**src/rtl/abus_arbiter_pkg.sv**
```systemverilog
// Shared types and helpers for the abus round-robin arbiter.
// Holds the arbiter state encoding and the watchdog counter sizing rule.
package abus_arbiter_pkg;

    typedef enum logic [1:0] {
        S_ARB_IDLE    = 2'd0,
        S_ARB_GRANT   = 2'd1,
        S_ARB_RELEASE = 2'd2
    } arb_state_e;

    localparam int GID_W = 3;

    // A disabled watchdog (timeout of 0) still gets a 1-bit counter.
    function automatic int wd_width(input int timeout);
        return (timeout > 0) ? $clog2(timeout + 1) : 1;
    endfunction

endpackage

```
**src/rtl/abus_rr_pick.sv**
```systemverilog
// Combinational round-robin picker: finds the first set request
// searching upward from last+1, wrapping modulo NB_MASTERS.
module abus_rr_pick
    import abus_arbiter_pkg::*;
#(
    parameter int NB_MASTERS = 4
) (
    input  logic [NB_MASTERS-1:0] req,
    input  logic [GID_W-1:0]      last,
    output logic [NB_MASTERS-1:0] onehot,
    output logic [GID_W-1:0]      idx,
    output logic                  any
);

    always_comb begin
        onehot = '0;
        idx    = '0;
        any    = 1'b0;
        for (int i = 1; i <= NB_MASTERS; i++) begin
            // Nested loop keeps every select a constant index after unrolling.
            for (int j = 0; j < NB_MASTERS; j++) begin
                if (!any && req[j] && (j == ((int'(last) + i) % NB_MASTERS))) begin
                    any       = 1'b1;
                    onehot[j] = 1'b1;
                    idx       = GID_W'(j);
                end
            end
        end
    end

endmodule

```
**src/rtl/abus_arbiter.sv**
```systemverilog
// Central abus arbiter: round-robin grant to one master at a time, held
// until abus_mack, an early request drop, or watchdog expiry.
module abus_arbiter
    import abus_arbiter_pkg::*;
#(
    parameter int NB_MASTERS = 4,
    parameter int TIMEOUT    = 64
) (
    input  logic                  abus_clk,
    input  logic                  abus_rstb,
    input  logic [NB_MASTERS-1:0] abus_mreq,
    input  logic                  abus_mack,
    output logic [NB_MASTERS-1:0] abus_mgrant,
    output logic [GID_W-1:0]      abus_gid,
    output logic                  abus_gvalid,
    output logic                  abus_timeout
);

    localparam int              WD_W    = wd_width(TIMEOUT);
    localparam logic [WD_W-1:0] WD_LAST = WD_W'((TIMEOUT > 0) ? TIMEOUT - 1 : 0);

    arb_state_e            state_q, state_d;
    logic [NB_MASTERS-1:0] mgrant_q, mgrant_d;
    logic [GID_W-1:0]      gid_q, gid_d;
    logic                  gvalid_q, gvalid_d;
    logic                  timeout_q, timeout_d;
    logic [GID_W-1:0]      last_q, last_d;
    logic [WD_W-1:0]       wd_q, wd_d;

    logic [NB_MASTERS-1:0] pick_onehot;
    logic [GID_W-1:0]      pick_idx;
    logic                  pick_any;
    logic                  owner_req;

    abus_rr_pick #(
        .NB_MASTERS (NB_MASTERS)
    ) u_pick (
        .req    (abus_mreq),
        .last   (last_q),
        .onehot (pick_onehot),
        .idx    (pick_idx),
        .any    (pick_any)
    );

    // The grant is one-hot, so masking with it selects the owner's request.
    assign owner_req = |(abus_mreq & mgrant_q);

    always_comb begin
        state_d   = state_q;
        mgrant_d  = mgrant_q;
        gid_d     = gid_q;
        gvalid_d  = gvalid_q;
        timeout_d = 1'b0;
        last_d    = last_q;
        wd_d      = wd_q;
        unique case (state_q)
            S_ARB_IDLE: begin
                wd_d = '0;
                if (pick_any) begin
                    mgrant_d = pick_onehot;
                    gid_d    = pick_idx;
                    gvalid_d = 1'b1;
                    last_d   = pick_idx;
                    state_d  = S_ARB_GRANT;
                end
            end
            S_ARB_GRANT: begin
                wd_d = wd_q + WD_W'(1);
                // Completion and early drop both outrank the watchdog.
                if (!owner_req || abus_mack) begin
                    mgrant_d = '0;
                    gid_d    = '0;
                    gvalid_d = 1'b0;
                    state_d  = S_ARB_RELEASE;
                end else if ((TIMEOUT != 0) && (wd_q == WD_LAST)) begin
                    mgrant_d  = '0;
                    gid_d     = '0;
                    gvalid_d  = 1'b0;
                    timeout_d = 1'b1;
                    state_d   = S_ARB_RELEASE;
                end
            end
            S_ARB_RELEASE: begin
                wd_d    = '0;
                state_d = S_ARB_IDLE;
            end
            default: begin
                state_d = S_ARB_IDLE;
            end
        endcase
    end

    always_ff @(posedge abus_clk or negedge abus_rstb) begin
        if (!abus_rstb) begin
            state_q   <= S_ARB_IDLE;
            mgrant_q  <= '0;
            gid_q     <= '0;
            gvalid_q  <= 1'b0;
            timeout_q <= 1'b0;
            last_q    <= GID_W'(NB_MASTERS - 1);
            wd_q      <= '0;
        end else begin
            state_q   <= state_d;
            mgrant_q  <= mgrant_d;
            gid_q     <= gid_d;
            gvalid_q  <= gvalid_d;
            timeout_q <= timeout_d;
            last_q    <= last_d;
            wd_q      <= wd_d;
        end
    end

    assign abus_mgrant  = mgrant_q;
    assign abus_gid     = gid_q;
    assign abus_gvalid  = gvalid_q;
    assign abus_timeout = timeout_q;

endmodule

```
**config.mk**
```make
export PLATFORM = asap7
export DESIGN_NAME = abus_arbiter
export DESIGN_NICKNAME = d
export VERILOG_FILES = /design/src/rtl/abus_arbiter_pkg.sv /design/src/rtl/abus_rr_pick.sv /design/src/rtl/abus_arbiter.sv
export SDC_FILE = /design/constraint.sdc
export NUM_CORES = 1
export LEC_CHECK = 0
export ABC_AREA = 1
export BUFFER_PORTS_ARGS = -buffer_cell BUFx2_ASAP7_75t_R
export CAP_MARGIN = 20
export CORE_MARGIN = 3
export CORE_UTILIZATION = 30
export CORNER = BC
export CTS_BUF_LIST = BUFx16f_ASAP7_75t_R
export CTS_CLUSTER_DIAMETER = 15
export DETAILED_ROUTE_END_ITERATION = 8
export HOLD_SLACK_MARGIN = 6.0
export PLACE_DENSITY = 0.51
export SLEW_MARGIN = 20
export SYNTH_ARGS = -nofsm -noshare
export SYNTH_HDL_FRONTEND = slang
export SYNTH_SLANG_ARGS = --single-unit
```
**constraint.sdc**
```tcl
# times in ps, capacitances in fF
create_clock -name abus_clk -period 350 [get_ports abus_clk]
set_input_delay 87.5 -clock abus_clk [delete_from_list [all_inputs] [get_ports abus_clk]]
set_output_delay 87.5 -clock abus_clk [all_outputs]
set_load 1 [all_outputs]
```
# [Word-level counts from Yosys, hierarchy flattened]
# Cells that the tools add are included.
[totals] inputBits=7 wordCells=164 out_inout_bits=9 register_bits=20
[op_classes] muxes=66 n_eq_ne=17 add_sub_neg=5 n_reduce_logical=64 bitwise_logic=5
[ops] op="$logic_not A32 Y1" count=4
[ops] op="$mux W1" count=38
[ops] op="$mux W2" count=17
[ops] op="$logic_and A1 B1 Y1" count=31
[ops] op="$eq A3 B3 Y1 const A" count=8
[ops] op="$logic_not A1 Y1" count=16
[ops] op="$pmux W7 S2" count=1
[ops] op="$eq A2 B3 Y1 const A" count=4
[ops] op="$mux W4" count=3
[ops] op="$reduce_or A2 Y1" count=5
[ops] op="$mux W3" count=3
[ops] op="$pmux W4 S2" count=1
[ops] op="$add A7 B1 Y7 const B" count=1
[ops] op="$eq A7 B6 Y1 const B" count=1
[ops] op="$pmux W3 S2" count=1
[ops] op="$add A2 B1 Y2 const B" count=2
[ops] op="$add A2 B2 Y2 const B" count=2
[ops] op="$and A1 B1 Y1 const A" count=4
[ops] op="$and A4 B4 Y4" count=1
[ops] op="$pmux W2 S2" count=1
[ops] op="$reduce_and A2 Y1" count=2
[ops] op="$reduce_bool A2 Y1" count=2
[ops] op="$reduce_or A4 Y1" count=1
[ops] op="$ne A3 B3 Y1 const B" count=1
[ops] op="7 further kinds" count=7

# [Logic depth before layout (Yosys ltp)]
# Gate-level depths: netlist of run 1.
[logic_depth] word_depth=68 depth_mapped=15 ltp_nobuf=14

# [Modules after synthesis]
# A second synthesis of run 1 with hierarchy kept.
[unflattened] cells_unflattened=182 area_unflattened_um2=23.430
[modules_own_cells] module="abus_arbiter" cells_per_inst=113 seq_area_each_um2=7.961 instances=1 area_each_um2=15.484
[modules_own_cells] module="abus_rr_pick" cells_per_inst=69 seq_area_each_um2=0.000 instances=1 area_each_um2=7.946

# [Worst setup path after synthesis of run 1]
# No wires, ideal clock.
[synth_path] path_kind="input to register" from="input abus_mreq[1]" to="register gid_q[1], in the netlist abus_gid[1]" path_buffers=1 setup_slack_ps=40.7 path_stages=13 t_required_ps=334.8 arrival_ps=294.1 setup_time_ps=15.2 path_cell_list="BUFx4f NAND3x1 NAND2x2 NOR3x2 NAND3x2 NOR3x2 NAND3x2 NOR2x1 NAND3x1 NOR2x1 AOI21x1 OAI21x1 NAND2x1"
[synth_via] elab_chain_cells=61 word_cells_on_any_way=83 classes_between="eq/ne (2); mux (32); bitwise (1); reduce/logical (48)"
[synth_rtl] element="start, declared" line_no="abus_arbiter.sv:11" rtl="input logic [NB_MASTERS-1:0] abus_mreq,"
[synth_rtl] element="$logic_and A1 B1 Y1 (2 in series)" line_no="abus_rr_pick.sv:22" rtl="if (!any && req[j] && (j == ((int'(last) + i) % NB_MASTERS))) begin"
[synth_rtl] element="$mux W1" line_no="abus_rr_pick.sv:22"
[synth_rtl] element="$logic_not A1 Y1" line_no="abus_rr_pick.sv:22"
[synth_rtl] element="$logic_and A1 B1 Y1 (2 in series)" line_no="abus_rr_pick.sv:22"
[synth_rtl] element="$mux W1" line_no="abus_rr_pick.sv:22"
[synth_rtl] element="$logic_not A1 Y1" line_no="abus_rr_pick.sv:22"
[synth_rtl] element="$logic_and A1 B1 Y1 (2 in series)" line_no="abus_rr_pick.sv:22"
[synth_rtl] element="$mux W1" line_no="abus_rr_pick.sv:22"
[synth_rtl] element="[... 40 more ...]"
[synth_rtl] element="$logic_not A1 Y1" line_no="abus_rr_pick.sv:22"
[synth_rtl] element="$logic_and A1 B1 Y1 (2 in series)" line_no="abus_rr_pick.sv:22"
[synth_rtl] element="$mux W1" line_no="abus_rr_pick.sv:22"
[synth_rtl] element="$logic_not A1 Y1" line_no="abus_rr_pick.sv:22"
[synth_rtl] element="$logic_and A1 B1 Y1 (2 in series)" line_no="abus_rr_pick.sv:22"
[synth_rtl] element="$mux W2 or $mux W1 (tied branches)" line_no="abus_rr_pick.sv:22"
[synth_rtl] element="$mux W3 or $ne A2 B2 Y1 (tied branches)"
[synth_rtl] element="$pmux W3 S2 or $reduce_and A3 Y1 (tied branches)"
[synth_rtl] element="end signal, assigned" line_no="abus_arbiter.sv:105" rtl="gid_q <= gid_d;"
[synth_rtl] element="end, declared" line_no="abus_arbiter.sv:24" rtl="logic [GID_W-1:0] gid_q, gid_d;"
# Parallel ways exist; a longest one is shown, timed or not. The select of a mux whose other input is x is not followed.
# A chain may end at the register's enable or synchronous reset.

# [Final worst setup path of run 1]
[layout_path] from="register last_q[0]" to="register gid_q[1], in the netlist abus_gid[1]"
[layout_via] elab_chain_cells=68 word_cells_on_any_way=108 classes_between="add/sub (4); eq/ne (13); mux (32); bitwise (4); reduce/logical (55)"
[layout_rtl] element="start, declared" line_no="abus_arbiter.sv:27" rtl="logic [GID_W-1:0] last_q, last_d;"
[layout_rtl] element="start signal, assigned" line_no="abus_arbiter.sv:100" rtl="last_q <= GID_W'(NB_MASTERS - 1);"
[layout_rtl] element="start signal, assigned" line_no="abus_arbiter.sv:108" rtl="last_q <= last_d;"
[layout_rtl] element="$add A2 B1 Y2" line_no="abus_rr_pick.sv:22"
[layout_rtl] element="$reduce_or A2 Y1 (no line)"
[layout_rtl] element="$and A1 B1 Y1 (no line)"
[layout_rtl] element="$logic_not A32 Y1" line_no="abus_rr_pick.sv:22"
[layout_rtl] element="$logic_and A1 B1 Y1" line_no="abus_rr_pick.sv:22"
[layout_rtl] element="$mux W1" line_no="abus_rr_pick.sv:22"
[layout_rtl] element="$logic_not A1 Y1" line_no="abus_rr_pick.sv:22"
[layout_rtl] element="$logic_and A1 B1 Y1 (2 in series)" line_no="abus_rr_pick.sv:22"
[layout_rtl] element="[... 49 more ...]"
[layout_rtl] element="$logic_not A1 Y1" line_no="abus_rr_pick.sv:22"
[layout_rtl] element="$logic_and A1 B1 Y1 (2 in series)" line_no="abus_rr_pick.sv:22"
[layout_rtl] element="$mux W1" line_no="abus_rr_pick.sv:22"
[layout_rtl] element="$logic_not A1 Y1" line_no="abus_rr_pick.sv:22"
[layout_rtl] element="$logic_and A1 B1 Y1 (2 in series)" line_no="abus_rr_pick.sv:22"
[layout_rtl] element="$mux W2 or $mux W1 (tied branches)" line_no="abus_rr_pick.sv:22"
[layout_rtl] element="$mux W3 or $ne A2 B2 Y1 (tied branches)"
[layout_rtl] element="$pmux W3 S2 or $reduce_and A3 Y1 (tied branches)"
# Parallel ways exist; a longest one is shown, timed or not. The select of a mux whose other input is x is not followed.

==> report_table.html, run 1 <==
<table>
<tr><th>Metric</th><th>Value</th></tr>
<tr><th colspan="2">Outcome</th></tr>
<tr><td>Run status</td><td>completed</td></tr>
<tr><th colspan="2">Die</th></tr>
<tr><td>Num rows</td><td>30</td></tr>
<tr><td>Die extent in y</td><td>14.5 um</td></tr>
<tr><td>Ports</td><td>16</td></tr>
<tr><td>Die span in x</td><td>14.5 um</td></tr>
<tr><td>Initial Utilization</td><td>0.316</td></tr>
<tr><td>Area of the die</td><td>211 sq um</td></tr>
<tr><td>Core region area</td><td>68.7 sq um</td></tr>
<tr><th colspan="2">Clock network</th></tr>
<tr><td>TritonCTS buffer count</td><td>3</td></tr>
<tr><td>CTS tree</td><td>done</td></tr>
<tr><td>Clock Tree Root</td><td>BUFx16f</td></tr>
<tr><td>Clock Pin Slew Worst Setup and Hold Paths</td><td>8 ps</td></tr>
<tr><td>Number of resized instances in the post-cts repair step</td><td>0</td></tr>
<tr><td>Clock sink count</td><td>19</td></tr>
<tr><td>Number of post-CTS setup repair buffers</td><td>0</td></tr>
<tr><td>Clock H-tree levels</td><td>1</td></tr>
<tr><td>Cts hold-fix bufs</td><td>0</td></tr>
<tr><td>Clk Latency, worst-skew pair</td><td>29 ps</td></tr>
<tr><td>Bufs on Longest Clock Path</td><td>2</td></tr>
<tr><th colspan="2">Yosys</th></tr>
<tr><td>Top cells by count, synth</td><td>INVx1, DFFASRHQNx1, NAND2x1, OAI21x1, AND3x1</td></tr>
<tr><td>Top-count cell post-synth</td><td>INVx1</td></tr>
<tr><td>Sequential area share after synthesis</td><td>0.332</td></tr>
<tr><td>Prevailing post-synth register cell</td><td>DFFASRHQNx1</td></tr>
<tr><td>Average cell area after synthesis</td><td>0.130 sq um</td></tr>
<tr><td>Biggest area consumer among synthesized cells</td><td>DFFASRHQNx1</td></tr>
<tr><td>Cell area after synthesis</td><td>21.7 sq um</td></tr>
<tr><td>Share of Yosys cell area claimed by the top area cell type</td><td>0.332</td></tr>
<tr><td>Gate count after technology mapping</td><td>167</td></tr>
<tr><td>Top cells by area, synth</td><td>DFFASRHQNx1, OAI21x1, INVx1, NAND2x1, NAND3x1</td></tr>
<tr><td>Share of flip-flops with an asynchronous set or reset after synthesis</td><td>1.00</td></tr>
<tr><td>Count of unique library cells instantiated by Yosys</td><td>31</td></tr>
<tr><td>Synth warn</td><td>1</td></tr>
<tr><td>Synth Register Bits</td><td>19</td></tr>
<tr><th colspan="2">Timing</th></tr>
<tr><td>Max Transition Viols Final</td><td>0</td></tr>
<tr><td>Worst max-slew margin expressed relative to the limit</td><td>0.759</td></tr>
<tr><td>Achievable clock frequency</td><td>3.25 GHz</td></tr>
<tr><td>Least-Margin Pin Slew</td><td>77.0 ps</td></tr>
<tr><td>Min cycle time layout</td><td>308 ps</td></tr>
<tr><td>Crit share post-route</td><td>0.879</td></tr>
<tr><td>Worst-case setup margin in the final layout</td><td>42.2 ps</td></tr>
<tr><td>TNS Setup</td><td>0 ps</td></tr>
<tr><td>Final hold violation count</td><td>0</td></tr>
<tr><td>Unrepaired setup endpoints after global routing</td><td>no</td></tr>
<tr><td>Worst clock skew on the final layout</td><td>1.86 ps</td></tr>
<tr><td>Endpoints failing setup</td><td>0</td></tr>
<tr><th colspan="2">Worst setup path</th></tr>
<tr><td>Critical path startpoint category</td><td>flip-flop</td></tr>
<tr><td>Max incr delay on CP</td><td>71 ps</td></tr>
<tr><td>Maximum fanout count along the critical path</td><td>9</td></tr>
<tr><td>Cells along the critical path</td><td>INVx2 &gt; NAND3x1 &gt; NAND2x2 &gt; NOR3x2 &gt; NAND3x2 &gt; NOR3x2 &gt; NAND3x2 &gt; NOR2x1 &gt; NAND3x1 &gt; NOR2x1 &gt; AOI21x1 &gt; OAI21x1 &gt; NAND2x1</td></tr>
<tr><td>Cell with the largest stage delay on the worst path</td><td>DFFASRHQNx1</td></tr>
<tr><td>Arrival time worst endpoint</td><td>322 ps</td></tr>
<tr><td>Type of element capturing the critical path</td><td>flip-flop</td></tr>
<tr><td>Data required, critical path</td><td>364 ps</td></tr>
<tr><td>Family of cells with the greatest summed delay on the critical path</td><td>simple AND/OR/NAND/NOR gates</td></tr>
<tr><td>Buffer and inverter count on the worst path</td><td>1</td></tr>
<tr><td>Setup CP Type</td><td>flip-flop to flip-flop</td></tr>
<tr><td>Flop-to-flop setup slack</td><td>42 ps</td></tr>
<tr><th colspan="2">Global routing</th></tr>
<tr><td>Total routing resource utilization after global routing</td><td>0.0235</td></tr>
<tr><td>Number of global-route vias before repair</td><td>1,288</td></tr>
<tr><td>Global-route M2 utilization</td><td>0.0516</td></tr>
<tr><td>M3 routing resource usage after global routing</td><td>0.0393</td></tr>
<tr><td>Pin count of the biggest net entering global routing</td><td>20</td></tr>
<tr><td>Global Route M4 Usage</td><td>0.0116</td></tr>
<tr><td>Total global routing overflow</td><td>0</td></tr>
<tr><td>Global-route wire length before repair</td><td>632 um</td></tr>
<tr><td>Layer with the highest usage after global routing</td><td>M2</td></tr>
<tr><th colspan="2">Power</th></tr>
<tr><td>P per Cell Area</td><td>21,500 nW/um^2</td></tr>
<tr><td>Power after layout</td><td>0.000549 W</td></tr>
<tr><td>Worst IR Drop VDD</td><td>0.00547 V</td></tr>
<tr><td>Leakage component of the power</td><td>12.9 nW</td></tr>
<tr><th colspan="2">Cells and area</th></tr>
<tr><td>Final nets</td><td>206</td></tr>
<tr><td>Multi-input logic area</td><td>11.8 sq um</td></tr>
<tr><td>Register cell area after layout</td><td>7.20 sq um</td></tr>
<tr><td>Number of antenna diodes</td><td>0</td></tr>
<tr><td>Fraction of final layout cells with drive strength greater than 1</td><td>0.232</td></tr>
<tr><td>Syn-to-layout area delta</td><td>17.4%</td></tr>
<tr><td>Number of inserted filler cells in the final layout</td><td>364</td></tr>
<tr><th colspan="2">Placement</th></tr>
<tr><td>HPWL reported at the end of detailed placement</td><td>324 um</td></tr>
<tr><td>Final weighted congestion in routability-driven placement</td><td>0.528</td></tr>
<tr><td>IO buf count</td><td>14</td></tr>
<tr><td>Worst slack at placement</td><td>16.1 ps</td></tr>
<tr><th colspan="2">Min path</th></tr>
<tr><td>Path type of the worst min-delay path</td><td>flip-flop to flip-flop</td></tr>
<tr><th colspan="2">Routing</th></tr>
<tr><td>Via count</td><td>1,359</td></tr>
<tr><td>Routed Antenna Nets</td><td>0</td></tr>
<tr><td>Number of remaining DRC errors</td><td>0</td></tr>
<tr><td>Initial detailed-routing violation count</td><td>13</td></tr>
<tr><td>Drt first pass iters</td><td>4</td></tr>
<tr><td>Detail-routed via count per cell</td><td>5.27</td></tr>
<tr><td>Detailed-route wire length</td><td>384 um</td></tr>
<tr><td>Routed wire length per instance</td><td>1.49 um</td></tr>
<tr><th colspan="2">Flow run</th></tr>
<tr><td>Max capacitance violation total</td><td>0</td></tr>
</table>
-- final timing paths --
path,cells after the start,startpoint,end
max,13,last_q[0]$_DFFE_PN1P_,abus_gid[1]$_DFFE_PN0P_
min,1,abus_mgrant[0]$_DFFE_PN0P_,abus_mgrant[0]$_DFFE_PN0P_
max reg2reg,13,last_q[0]$_DFFE_PN1P_,abus_gid[1]$_DFFE_PN0P_
min reg2reg,1,abus_mgrant[0]$_DFFE_PN0P_,abus_mgrant[0]$_DFFE_PN0P_
max in group asynchronous,1,abus_rstb,last_q[0]$_DFFE_PN1P_
min in group asynchronous,1,abus_rstb,wd_q[4]$_DFFE_PN0P_
-- metal layers --
| layer | up-vias | wire length (um) | part of all wire |
|---|---|---|---|
| M3 | 48 | 163 | 0.42 |
| M5 | 0 | 24 | 0.063 |
| M2 | 727 | 159 | 0.41 |
| M6 | 0 | 0 | 0 |
| M7 | - | 0 | 0 |
| M1 | 575 | - | - |
| M4 | 9 | 36 | 0.094 |
-- state kept, by name (all words and copies together) (netlist names) --
register and flops:
abus_gid 2, abus_gvalid 1, abus_mgrant 4, abus_timeout 1, last_q 2, state_q 2
wd_q 7
-- cell type report --
type / instances / area share
multi-input combinational: 102 / 0.461
sequential: 19 / 0.282
tap: 60 / 0.0686
inverter: 37 / 0.0663
timing repair buffer: 16 / 0.0469
clock buffer: 3 / 0.0377
tie: 20 / 0.0343
clock inverter: 1 / 0.00229
-- kinds of logic (layout without fill, tap and decap cells) --
group	count (synthesis)	count (layout)	share of synthesized area
compound gates	36	36	0.187
flops	19	19	0.332
other cells	2	20	0.00403
buf+inv	44	57	0.123
simple gates	66	66	0.354
-- through the flow --
step                std cells  utilization  hold WS, ps  instance area (sq um)
floorplan                 185            -         37.0                   22.5
finish                    258        0.371         38.0                   25.5
detailed placement        254        0.356         38.2                   24.5
global placement          254        0.356         37.9                   24.5
global route              258        0.371         39.4                   25.5
CTS                       258        0.371         38.5                   25.5
-- cell usage in the layout (no fill, tap or decap), drive strengths merged, types with 5 or more instances in the layout --
cell type  count
AND2           9
AND3          13
AO21           7
AO32           5
BUF           19
DFFASRHQN     19
INV           38
NAND2         19
NAND3         10
NOR2           9
OAI21         14
TIEHI         19
-- report_power, final --
part	switching, W	internal [W]	total [W]
clock network	0.0000333	0.0000791	0.000112
logic	0.000187	0.000116	0.000303
registers	0.0000334	0.000101	0.000134
total	0.000253	0.000296	0.000549
Power figures use the tool's default switching activity.
==> inputs of run 2 (changes only) <==
--- a/config.mk
+++ b/config.mk
@@ -5,17 +5,17 @@
 export SDC_FILE = /design/constraint.sdc
 export NUM_CORES = 1
 export LEC_CHECK = 0
-export ABC_AREA = 1
 export BUFFER_PORTS_ARGS = -buffer_cell BUFx2_ASAP7_75t_R
-export CAP_MARGIN = 20
+export CAP_MARGIN = 5
 export CORE_MARGIN = 3
 export CORE_UTILIZATION = 30
 export CORNER = BC
 export CTS_BUF_LIST = BUFx16f_ASAP7_75t_R
 export CTS_CLUSTER_DIAMETER = 15
 export DETAILED_ROUTE_END_ITERATION = 8
+export GPL_TIMING_DRIVEN = 0
 export HOLD_SLACK_MARGIN = 6.0
-export PLACE_DENSITY = 0.51
+export PLACE_DENSITY = 0.52
 export SLEW_MARGIN = 20
 export SYNTH_ARGS = -nofsm -noshare
 export SYNTH_HDL_FRONTEND = slang
==> report_table.html, run 2 <==
<table>
<tr><th>Metric</th><th>Value</th></tr>
<tr><th colspan="2">Outcome</th></tr>
<tr><td>Run status</td><td>completed</td></tr>
<tr><th colspan="2">Placement</th></tr>
<tr><td>Worst slack at placement</td><td>132 ps</td></tr>
<tr><td>HPWL reported at the end of detailed placement</td><td>255 um</td></tr>
<tr><td>Post-DP Area</td><td>19.2 sq um</td></tr>
<tr><td>IO buf count</td><td>11</td></tr>
<tr><td>Final weighted congestion in routability-driven placement</td><td>0.515</td></tr>
<tr><th colspan="2">Timing</th></tr>
<tr><td>TNS Setup</td><td>0 ps</td></tr>
<tr><td>Min cycle time layout</td><td>190 ps</td></tr>
<tr><td>Achievable clock frequency</td><td>5.27 GHz</td></tr>
<tr><td>Endpoints failing setup</td><td>0</td></tr>
<tr><td>Worst clock skew on the final layout</td><td>1.64 ps</td></tr>
<tr><td>Final hold violation count</td><td>0</td></tr>
<tr><td>Least-Margin Pin Slew</td><td>68.3 ps</td></tr>
<tr><td>Max Transition Viols Final</td><td>0</td></tr>
<tr><td>Unrepaired setup endpoints after global routing</td><td>no</td></tr>
<tr><td>Crit share post-route</td><td>0.542</td></tr>
<tr><td>Worst hold-check slack</td><td>49.6 ps</td></tr>
<tr><td>Worst max-slew margin expressed relative to the limit</td><td>0.787</td></tr>
<tr><td>Worst-case setup margin in the final layout</td><td>160 ps</td></tr>
<tr><th colspan="2">Clock network</th></tr>
<tr><td>Number of resized instances in the post-cts repair step</td><td>0</td></tr>
<tr><td>Clock sink count</td><td>19</td></tr>
<tr><td>Clock H-tree levels</td><td>1</td></tr>
<tr><td>Cts hold-fix bufs</td><td>0</td></tr>
<tr><td>Clock Pin Slew Worst Setup and Hold Paths</td><td>8 ps</td></tr>
<tr><td>TritonCTS buffer count</td><td>3</td></tr>
<tr><td>Number of post-CTS setup repair buffers</td><td>0</td></tr>
<tr><td>Clock Tree Root</td><td>BUFx16f</td></tr>
<tr><td>Clk Latency, worst-skew pair</td><td>29 ps</td></tr>
<tr><td>CTS tree</td><td>done</td></tr>
<tr><td>Bufs on Longest Clock Path</td><td>2</td></tr>
<tr><th colspan="2">Yosys</th></tr>
<tr><td>Average cell area after synthesis</td><td>0.142 sq um</td></tr>
<tr><td>Top-count cell post-synth</td><td>DFFASRHQNx1</td></tr>
<tr><td>Post-synthesis share of cell area spent on and, or, nand and nor gates</td><td>0.200</td></tr>
<tr><td>Share of Yosys cell area claimed by the top area cell type</td><td>0.447</td></tr>
<tr><td>Biggest area consumer among synthesized cells</td><td>DFFASRHQNx1</td></tr>
<tr><td>Prevailing post-synth register cell</td><td>DFFASRHQNx1</td></tr>
<tr><td>Top cells by count, synth</td><td>DFFASRHQNx1, INVx1, AND3x1, AO22x1, AO21x1</td></tr>
<tr><td>Cell area after synthesis</td><td>16.1 sq um</td></tr>
<tr><td>Share of flip-flops with an asynchronous set or reset after synthesis</td><td>1.00</td></tr>
<tr><td>Synth Register Bits</td><td>19</td></tr>
<tr><td>Sequential area share after synthesis</td><td>0.447</td></tr>
<tr><td>Fraction of the mapped netlist area in adder cells</td><td>0</td></tr>
<tr><td>Combinational family with the most area after synthesis</td><td>compound AO/OA/AOI/OAI gates</td></tr>
<tr><td>Gate count after technology mapping</td><td>113</td></tr>
<tr><td>Complex-gate fraction of the synthesized area</td><td>0.239</td></tr>
<tr><td>Synthesized-area fraction occupied by xor and xnor cells</td><td>0.0299</td></tr>
<tr><td>Synth warn</td><td>1</td></tr>
<tr><td>Count of unique library cells instantiated by Yosys</td><td>32</td></tr>
<tr><td>Top cells by area, synth</td><td>DFFASRHQNx1, AO22x1, AND3x1, INVx1, AO21x1</td></tr>
<tr><th colspan="2">Worst setup path</th></tr>
<tr><td>Family of cells with the greatest summed delay on the critical path</td><td>compound AO/OA/AOI/OAI gates</td></tr>
<tr><td>Critical path startpoint category</td><td>primary input</td></tr>
<tr><td>Arrival time worst endpoint</td><td>204 ps</td></tr>
<tr><td>Maximum fanout count along the critical path</td><td>7</td></tr>
<tr><td>Buffer and inverter count on the worst path</td><td>2</td></tr>
<tr><td>Cells along the critical path</td><td>BUFx2 &gt; OR4x1 &gt; INVx1 &gt; AO221x2 &gt; AO21x1</td></tr>
<tr><td>Cell with the largest stage delay on the worst path</td><td>OR4x1</td></tr>
<tr><td>Type of element capturing the critical path</td><td>flip-flop</td></tr>
<tr><td>Data required, critical path</td><td>364 ps</td></tr>
<tr><td>Crit path from</td><td>abus_mreq[2]</td></tr>
<tr><td>Setup crit end</td><td>abus_mgrant[0]$_DFFE_PN0P_</td></tr>
<tr><td>Setup CP Type</td><td>primary input to flip-flop</td></tr>
<tr><td>Critical register-to-register path endpoint</td><td>wd_q[6]$_DFFE_PN0P_</td></tr>
<tr><td>Worst path depth</td><td>5</td></tr>
<tr><td>Cells on worst reg2reg path</td><td>4</td></tr>
<tr><td>Max incr delay on CP</td><td>36 ps</td></tr>
<tr><td>Flop-to-flop setup slack</td><td>165 ps</td></tr>
<tr><td>Critical register-to-register path startpoint</td><td>wd_q[3]$_DFFE_PN0P_</td></tr>
<tr><th colspan="2">Power</th></tr>
<tr><td>Relative contribution of combinational cells to total power</td><td>0.439</td></tr>
<tr><td>Flop pwr share</td><td>0.295</td></tr>
<tr><td>Internal power consumption</td><td>0.000276 W</td></tr>
<tr><td>Switching power summed over all nets</td><td>0.000143 W</td></tr>
<tr><td>Power share of the clock group</td><td>0.266</td></tr>
<tr><td>P per Cell Area</td><td>20,700 nW/um^2</td></tr>
<tr><td>Leakage component of the power</td><td>9.27 nW</td></tr>
<tr><td>Worst IR Drop VDD</td><td>0.00488 V</td></tr>
<tr><td>Power after layout</td><td>0.000419 W</td></tr>
<tr><td>Sw frac</td><td>0.342</td></tr>
<tr><th colspan="2">Cells and area</th></tr>
<tr><td>Post-route cell area</td><td>20.2 sq um</td></tr>
<tr><td>Final nets</td><td>154</td></tr>
<tr><td>Fraction of final layout cells with drive strength greater than 1</td><td>0.315</td></tr>
<tr><td>Register cell area after layout</td><td>7.20 sq um</td></tr>
<tr><td>Commonest cells after routing, fill and taps aside</td><td>DFFASRHQNx1, TIEHIx1, INVx1, BUFx2, AND3x1</td></tr>
<tr><td>Multi-input logic area</td><td>7.55 sq um</td></tr>
<tr><td>Syn-to-layout area delta</td><td>25.5%</td></tr>
<tr><td>Number of inserted filler cells in the final layout</td><td>269</td></tr>
<tr><td>Largest reg by FF count</td><td>wd_q</td></tr>
<tr><td>Largest register FFs</td><td>7</td></tr>
<tr><td>Number of antenna diodes</td><td>0</td></tr>
<tr><th colspan="2">Global routing</th></tr>
<tr><td>Global-route M2 utilization</td><td>0.0492</td></tr>
<tr><td>Pin count of the biggest net entering global routing</td><td>20</td></tr>
<tr><td>Total global routing overflow</td><td>0</td></tr>
<tr><td>Global Route M4 Usage</td><td>0.00709</td></tr>
<tr><td>Global-route wire length before repair</td><td>525 um</td></tr>
<tr><td>Layer with the highest usage after global routing</td><td>M2</td></tr>
<tr><td>Number of global-route vias before repair</td><td>1,042</td></tr>
<tr><td>M3 routing resource usage after global routing</td><td>0.0437</td></tr>
<tr><td>Total routing resource utilization after global routing</td><td>0.0228</td></tr>
<tr><th colspan="2">Routing</th></tr>
<tr><td>Routed Antenna Nets</td><td>0</td></tr>
<tr><td>Number of remaining DRC errors</td><td>0</td></tr>
<tr><td>Wl on M2</td><td>129 um</td></tr>
<tr><td>Total length of routed M3 wires</td><td>155 um</td></tr>
<tr><td>Wire length on M4</td><td>26 um</td></tr>
<tr><td>Routed wire length per instance</td><td>1.64 um</td></tr>
<tr><td>Initial detailed-routing violation count</td><td>47</td></tr>
<tr><td>Detail-routed via count per cell</td><td>5.49</td></tr>
<tr><td>Via count</td><td>1,088</td></tr>
<tr><td>Detailed-route wire length</td><td>325 um</td></tr>
<tr><td>Drt first pass iters</td><td>2</td></tr>
<tr><th colspan="2">Die</th></tr>
<tr><td>Die extent in y</td><td>13.3 um</td></tr>
<tr><td>Area of the die</td><td>178 sq um</td></tr>
<tr><td>Initial Utilization</td><td>0.315</td></tr>
<tr><td>Core region area</td><td>51.2 sq um</td></tr>
<tr><td>Ports</td><td>16</td></tr>
<tr><td>Num rows</td><td>26</td></tr>
<tr><td>Die span in x</td><td>13.3 um</td></tr>
<tr><th colspan="2">Min path</th></tr>
<tr><td>Path type of the worst min-delay path</td><td>flip-flop to flip-flop</td></tr>
<tr><th colspan="2">Flow run</th></tr>
<tr><td>Max capacitance violation total</td><td>0</td></tr>
</table>
## run 2: changes by cell type after synthesis, sizes merged, moves of 6 or more
cell | previous run | this run
AO22 | 2 | 8
INV | 37 | 16
NAND2 | 19 | 6
OAI21 | 14 | 5
NOR2 | 9 | 3
NAND3 | 10 | 1
## run 2: per-stage QoR
step | instances | utilization
after global routing | 198 | 0.395
after CTS | 198 | 0.395
final | 198 | 0.395
after detailed placement | 194 | 0.375
after global placement | 194 | 0.375
after floorplan | 131 | -
## run 2: how the worst min path moves through the flow
stage	cells after the start	end	slack (ps)	from
6_report	2	wd_q[4]$_DFFE_PN0P_	50	wd_q[4]$_DFFE_PN0P_
5_1_grt	2	wd_q[4]$_DFFE_PN0P_	51	wd_q[4]$_DFFE_PN0P_
4_1_cts	2	wd_q[4]$_DFFE_PN0P_	49	wd_q[4]$_DFFE_PN0P_
3_5_place_dp	2	wd_q[4]$_DFFE_PN0P_	49	wd_q[4]$_DFFE_PN0P_
3_3_place_gp	2	wd_q[4]$_DFFE_PN0P_	49	wd_q[4]$_DFFE_PN0P_
2_1_floorplan	2	wd_q[4]$_DFFE_PN0P_	46	wd_q[4]$_DFFE_PN0P_
## run 2: final cells by class
cell class                      instances  share of cell area
Inverter                               16              0.0354
Buffer                                  7              0.0267
Clock inverter                          1             0.00216
Timing Repair Buffer                   11              0.0397
Tie cell                               20              0.0433
Tap cell                               52              0.0750
Clock buffer                            3              0.0476
Sequential cell                        19               0.356
Multi-Input combinational cell         69               0.374
## run 2: per-layer routing
metal  vias to the layer above  share of wire
M3                          37           0.48
M2                         605           0.40
M1                         434              -
M7                           -              0
M4                          12          0.080
M5                           0          0.043
M6                           0              0
## run 2: power groups by stage
stage / Combinational, W / Sequential (W) / Clock [W]
floorplan: 0.000151 / 0.000123 / 0
CTS: 0.000188 / 0.000124 / 0.000112
global route: 0.000196 / 0.000125 / 0.000115
finish: 0.000184 / 0.000123 / 0.000111
global placement: 0.000186 / 0.000125 / 0
detailed placement: 0.000187 / 0.000125 / 0
## run 2: logic make-up after synthesis
kind of cell,after synthesis
AND/OR/NAND/NOR,33
AO/OA/AOI/OAI,33
flip-flops,19
buffers and inverters,23
other,2
XOR/XNOR,3
## run 2: worst register-to-register path, delay by kind of cell, from the launching register on
family	cells	stage delay, ps
flops	1	49
simple gates	3	97
xor+xnor	1	25
==> inputs of run 3 (changes only) <==
--- a/config.mk
+++ b/config.mk
@@ -5,6 +5,7 @@
 export SDC_FILE = /design/constraint.sdc
 export NUM_CORES = 1
 export LEC_CHECK = 0
+export ABC_AREA = 1
 export BUFFER_PORTS_ARGS = -buffer_cell BUFx2_ASAP7_75t_R
 export CAP_MARGIN = 5
 export CORE_MARGIN = 3
@@ -15,7 +16,7 @@
 export DETAILED_ROUTE_END_ITERATION = 8
 export GPL_TIMING_DRIVEN = 0
 export HOLD_SLACK_MARGIN = 6.0
-export PLACE_DENSITY = 0.52
+export PLACE_DENSITY = 0.53
 export SLEW_MARGIN = 20
 export SYNTH_ARGS = -nofsm -noshare
 export SYNTH_HDL_FRONTEND = slang
==> constraint.sdc (replaced) <==
# times in ps, capacitances in fF
create_clock -name abus_clk -period 150 [get_ports abus_clk]
set_input_delay 37.5 -clock abus_clk [delete_from_list [all_inputs] [get_ports abus_clk]]
set_output_delay 37.5 -clock abus_clk [all_outputs]
set_load 1 [all_outputs]
==> report_table.html, run 3 (same netlist as run 1, synthesis figures left out) <==
<table>
<tr><th>Metric</th><th>Value</th></tr>
<tr><th colspan="2">Outcome</th></tr>
<tr><td>Run status</td><td>finished with violations</td></tr>
<tr><td>Violations in the final reports</td><td>negative setup slack</td></tr>
<tr><th colspan="2">Clock network</th></tr>
<tr><td>Clock Pin Slew Worst Setup and Hold Paths</td><td>8 ps</td></tr>
<tr><td>TritonCTS buffer count</td><td>3</td></tr>
<tr><td>Clk Latency, worst-skew pair</td><td>29 ps</td></tr>
<tr><td>Clock H-tree levels</td><td>1</td></tr>
<tr><td>Clock Tree Root</td><td>BUFx16f</td></tr>
<tr><td>CTS tree</td><td>done</td></tr>
<tr><td>Clock sink count</td><td>19</td></tr>
<tr><td>Bufs on Longest Clock Path</td><td>2</td></tr>
<tr><th colspan="2">Die</th></tr>
<tr><td>Die extent in y</td><td>14.5 um</td></tr>
<tr><td>Area of the die</td><td>211 sq um</td></tr>
<tr><td>Ports</td><td>16</td></tr>
<tr><td>Die span in x</td><td>14.5 um</td></tr>
<tr><td>Core region area</td><td>68.7 sq um</td></tr>
<tr><td>Initial Utilization</td><td>0.316</td></tr>
<tr><td>Num rows</td><td>30</td></tr>
<tr><th colspan="2">Placement</th></tr>
<tr><td>Post-DP Area</td><td>25.2 sq um</td></tr>
<tr><td>IO buf count</td><td>10</td></tr>
<tr><td>Worst slack at placement</td><td>-137 ps</td></tr>
<tr><td>HPWL reported at the end of detailed placement</td><td>328 um</td></tr>
<tr><td>Final weighted congestion in routability-driven placement</td><td>0.490</td></tr>
<tr><th colspan="2">Power</th></tr>
<tr><td>Relative contribution of combinational cells to total power</td><td>0.658</td></tr>
<tr><td>Leakage component of the power</td><td>17.3 nW</td></tr>
<tr><td>P per Cell Area</td><td>54,000 nW/um^2</td></tr>
<tr><td>Flop pwr share</td><td>0.177</td></tr>
<tr><td>Sw frac</td><td>0.439</td></tr>
<tr><td>Power after layout</td><td>0.00159 W</td></tr>
<tr><td>Switching power summed over all nets</td><td>0.000698 W</td></tr>
<tr><td>Power share of the clock group</td><td>0.166</td></tr>
<tr><td>Internal power consumption</td><td>0.000893 W</td></tr>
<tr><td>Worst IR Drop VDD</td><td>0.00998 V</td></tr>
<tr><th colspan="2">Timing</th></tr>
<tr><td>Crit share post-route</td><td>1.80</td></tr>
<tr><td>Worst max-slew margin expressed relative to the limit</td><td>0.787</td></tr>
<tr><td>Endpoints failing setup</td><td>14</td></tr>
<tr><td>Unrepaired setup endpoints after global routing</td><td>yes</td></tr>
<tr><td>Worst-case setup margin in the final layout</td><td>-121 ps</td></tr>
<tr><td>Least-Margin Pin Slew</td><td>68.0 ps</td></tr>
<tr><td>TNS Setup</td><td>-1192 ps</td></tr>
<tr><td>Max Transition Viols Final</td><td>0</td></tr>
<tr><td>Achievable clock frequency</td><td>3.70 GHz</td></tr>
<tr><td>Final hold violation count</td><td>0</td></tr>
<tr><td>Worst clock skew on the final layout</td><td>1.27 ps</td></tr>
<tr><td>Min cycle time layout</td><td>271 ps</td></tr>
<tr><th colspan="2">Routing</th></tr>
<tr><td>Number of remaining DRC errors</td><td>0</td></tr>
<tr><td>Detail-routed via count per cell</td><td>5.44</td></tr>
<tr><td>Routed wire length per instance</td><td>1.50 um</td></tr>
<tr><td>Routed Antenna Nets</td><td>0</td></tr>
<tr><td>Via count</td><td>1,533</td></tr>
<tr><td>Detailed-route wire length</td><td>424 um</td></tr>
<tr><td>Initial detailed-routing violation count</td><td>8</td></tr>
<tr><td>Drt first pass iters</td><td>2</td></tr>
<tr><th colspan="2">Global routing</th></tr>
<tr><td>Global-route wire length before repair</td><td>698 um</td></tr>
<tr><td>Number of global-route vias before repair</td><td>1,462</td></tr>
<tr><td>Pin count of the biggest net entering global routing</td><td>20</td></tr>
<tr><td>Total global routing overflow</td><td>0</td></tr>
<tr><td>Total routing resource utilization after global routing</td><td>0.0251</td></tr>
<tr><th colspan="2">Cells and area</th></tr>
<tr><td>Final core utilization</td><td>0.429</td></tr>
<tr><td>Post-route cell area</td><td>29.5 sq um</td></tr>
<tr><td>Number of antenna diodes</td><td>0</td></tr>
<tr><td>Fraction of final layout cells with drive strength greater than 1</td><td>0.383</td></tr>
<tr><td>Largest reg by FF count</td><td>wd_q</td></tr>
<tr><td>Largest register FFs</td><td>7</td></tr>
<tr><td>Syn-to-layout area delta</td><td>35.7%</td></tr>
<tr><td>Most common cell after layout, fill and taps aside</td><td>INVx1</td></tr>
<tr><td>Commonest cells after routing, fill and taps aside</td><td>INVx1, BUFx3, DFFASRHQNx1, TIEHIx1, OAI21x1</td></tr>
<tr><td>Number of inserted filler cells in the final layout</td><td>366</td></tr>
<tr><td>Final nets</td><td>230</td></tr>
<tr><th colspan="2">Worst setup path</th></tr>
<tr><td>Critical path startpoint category</td><td>flip-flop</td></tr>
<tr><td>Cell with the largest stage delay on the worst path</td><td>DFFASRHQNx1</td></tr>
<tr><td>Cells along the critical path</td><td>BUFx12 &gt; NOR2x2 &gt; BUFx3 &gt; NAND2x1 &gt; NAND3x2 &gt; NOR3x2 &gt; NAND3x2 &gt; NOR2x1 &gt; NAND3x1 &gt; NOR2x1 &gt; AOI21x1 &gt; BUFx6f &gt; NAND2x2 &gt; OAI21x1</td></tr>
<tr><td>Max incr delay on CP</td><td>41 ps</td></tr>
<tr><td>Family of cells with the greatest summed delay on the critical path</td><td>simple AND/OR/NAND/NOR gates</td></tr>
<tr><td>Maximum fanout count along the critical path</td><td>6</td></tr>
<tr><td>Buffer and inverter count on the worst path</td><td>3</td></tr>
<tr><td>Type of element capturing the critical path</td><td>flip-flop</td></tr>
<tr><td>Data required, critical path</td><td>164 ps</td></tr>
<tr><td>Arrival time worst endpoint</td><td>285 ps</td></tr>
<tr><td>Setup CP Type</td><td>flip-flop to flip-flop</td></tr>
<tr><th colspan="2">Min path</th></tr>
<tr><td>Path type of the worst min-delay path</td><td>primary input to async pin</td></tr>
<tr><th colspan="2">Flow run</th></tr>
<tr><td>Max capacitance violation total</td><td>0</td></tr>
</table>
run 3: cell types whose count changed in the layout (fill, tap and decap cells not counted), sizes merged, moves of 6 or more:
cell	before	now
NAND2	6	19
NAND3	1	10
OAI21	5	14
INV	17	38
BUF	21	43
AO22	8	2
NOR2	3	9
run 3: layer usage:
layer	global-route usage	share of wire	wire length, um	vias up
M4	0.00729	0.061	26	15
M6	0	0	0	0
M1	-	-	-	620
M2	0.0544	0.38	161	847
M7	0	0	0	-
M3	0.0506	0.51	218	51
M5	0.00911	0.040	17	0
run 3: metrics by stage:
step,hold WS [ps],std cells
global placement,37.9,255
finish,17.6,282
floorplan,11.7,185
global route,19.0,282
detailed placement,38.0,255
CTS,17.9,276
run 3: power groups by stage:
stage	registers (W)	clock network (W)	logic (W)
3_5_place_dp	0.000285	0	0.000793
3_3_place_gp	0.000285	0	0.000792
2_1_floorplan	0.000281	0	0.000701
6_report	0.000281	0.000263	0.00105
4_1_cts	0.000281	0.000267	0.00100
5_1_grt	0.000286	0.000272	0.00110
run 3: final timing paths:
kind	slack, ps	depth (start not counted)	start	end
setup / recovery	-121	14	last_q[1]$_DFFE_PN1P_	abus_mgrant[2]$_DFFE_PN0P_
hold / removal	18	1	abus_rstb	wd_q[1]$_DFFE_PN0P_
setup reg to reg	-121	14	last_q[1]$_DFFE_PN1P_	abus_mgrant[2]$_DFFE_PN0P_
hold reg to reg	38	1	abus_mgrant[1]$_DFFE_PN0P_	abus_mgrant[1]$_DFFE_PN0P_
max in group asynchronous	99	1	abus_rstb	last_q[0]$_DFFE_PN1P_
min in group abus_clk	33	3	abus_mreq[3]	state_q[0]$_DFFE_PN0P_
run 3: layout make-up:
class / count / area, sq um / area share
tie: 20 / 0.875 / 0.0297
multi-input combinational: 102 / 12.9 / 0.436
clock inverter: 1 / 0.0583 / 0.00198
inverter: 37 / 1.82 / 0.0618
timing repair buffer: 33 / 3.03 / 0.103
tap: 60 / 1.75 / 0.0593
sequential: 19 / 7.20 / 0.244
buffer: 7 / 0.919 / 0.0312
clock buffer: 3 / 0.962 / 0.0326
run 3: repair_timing:
action / 4_1_cts / 5_1_grt
setup buffers: 17 / 7
pin swaps: 23 / 17
gates resized for setup: 13 / 7
setup endpoints to repair: 14 / 15
hold buffers: 0 / 0
gates cloned: 0 / 0
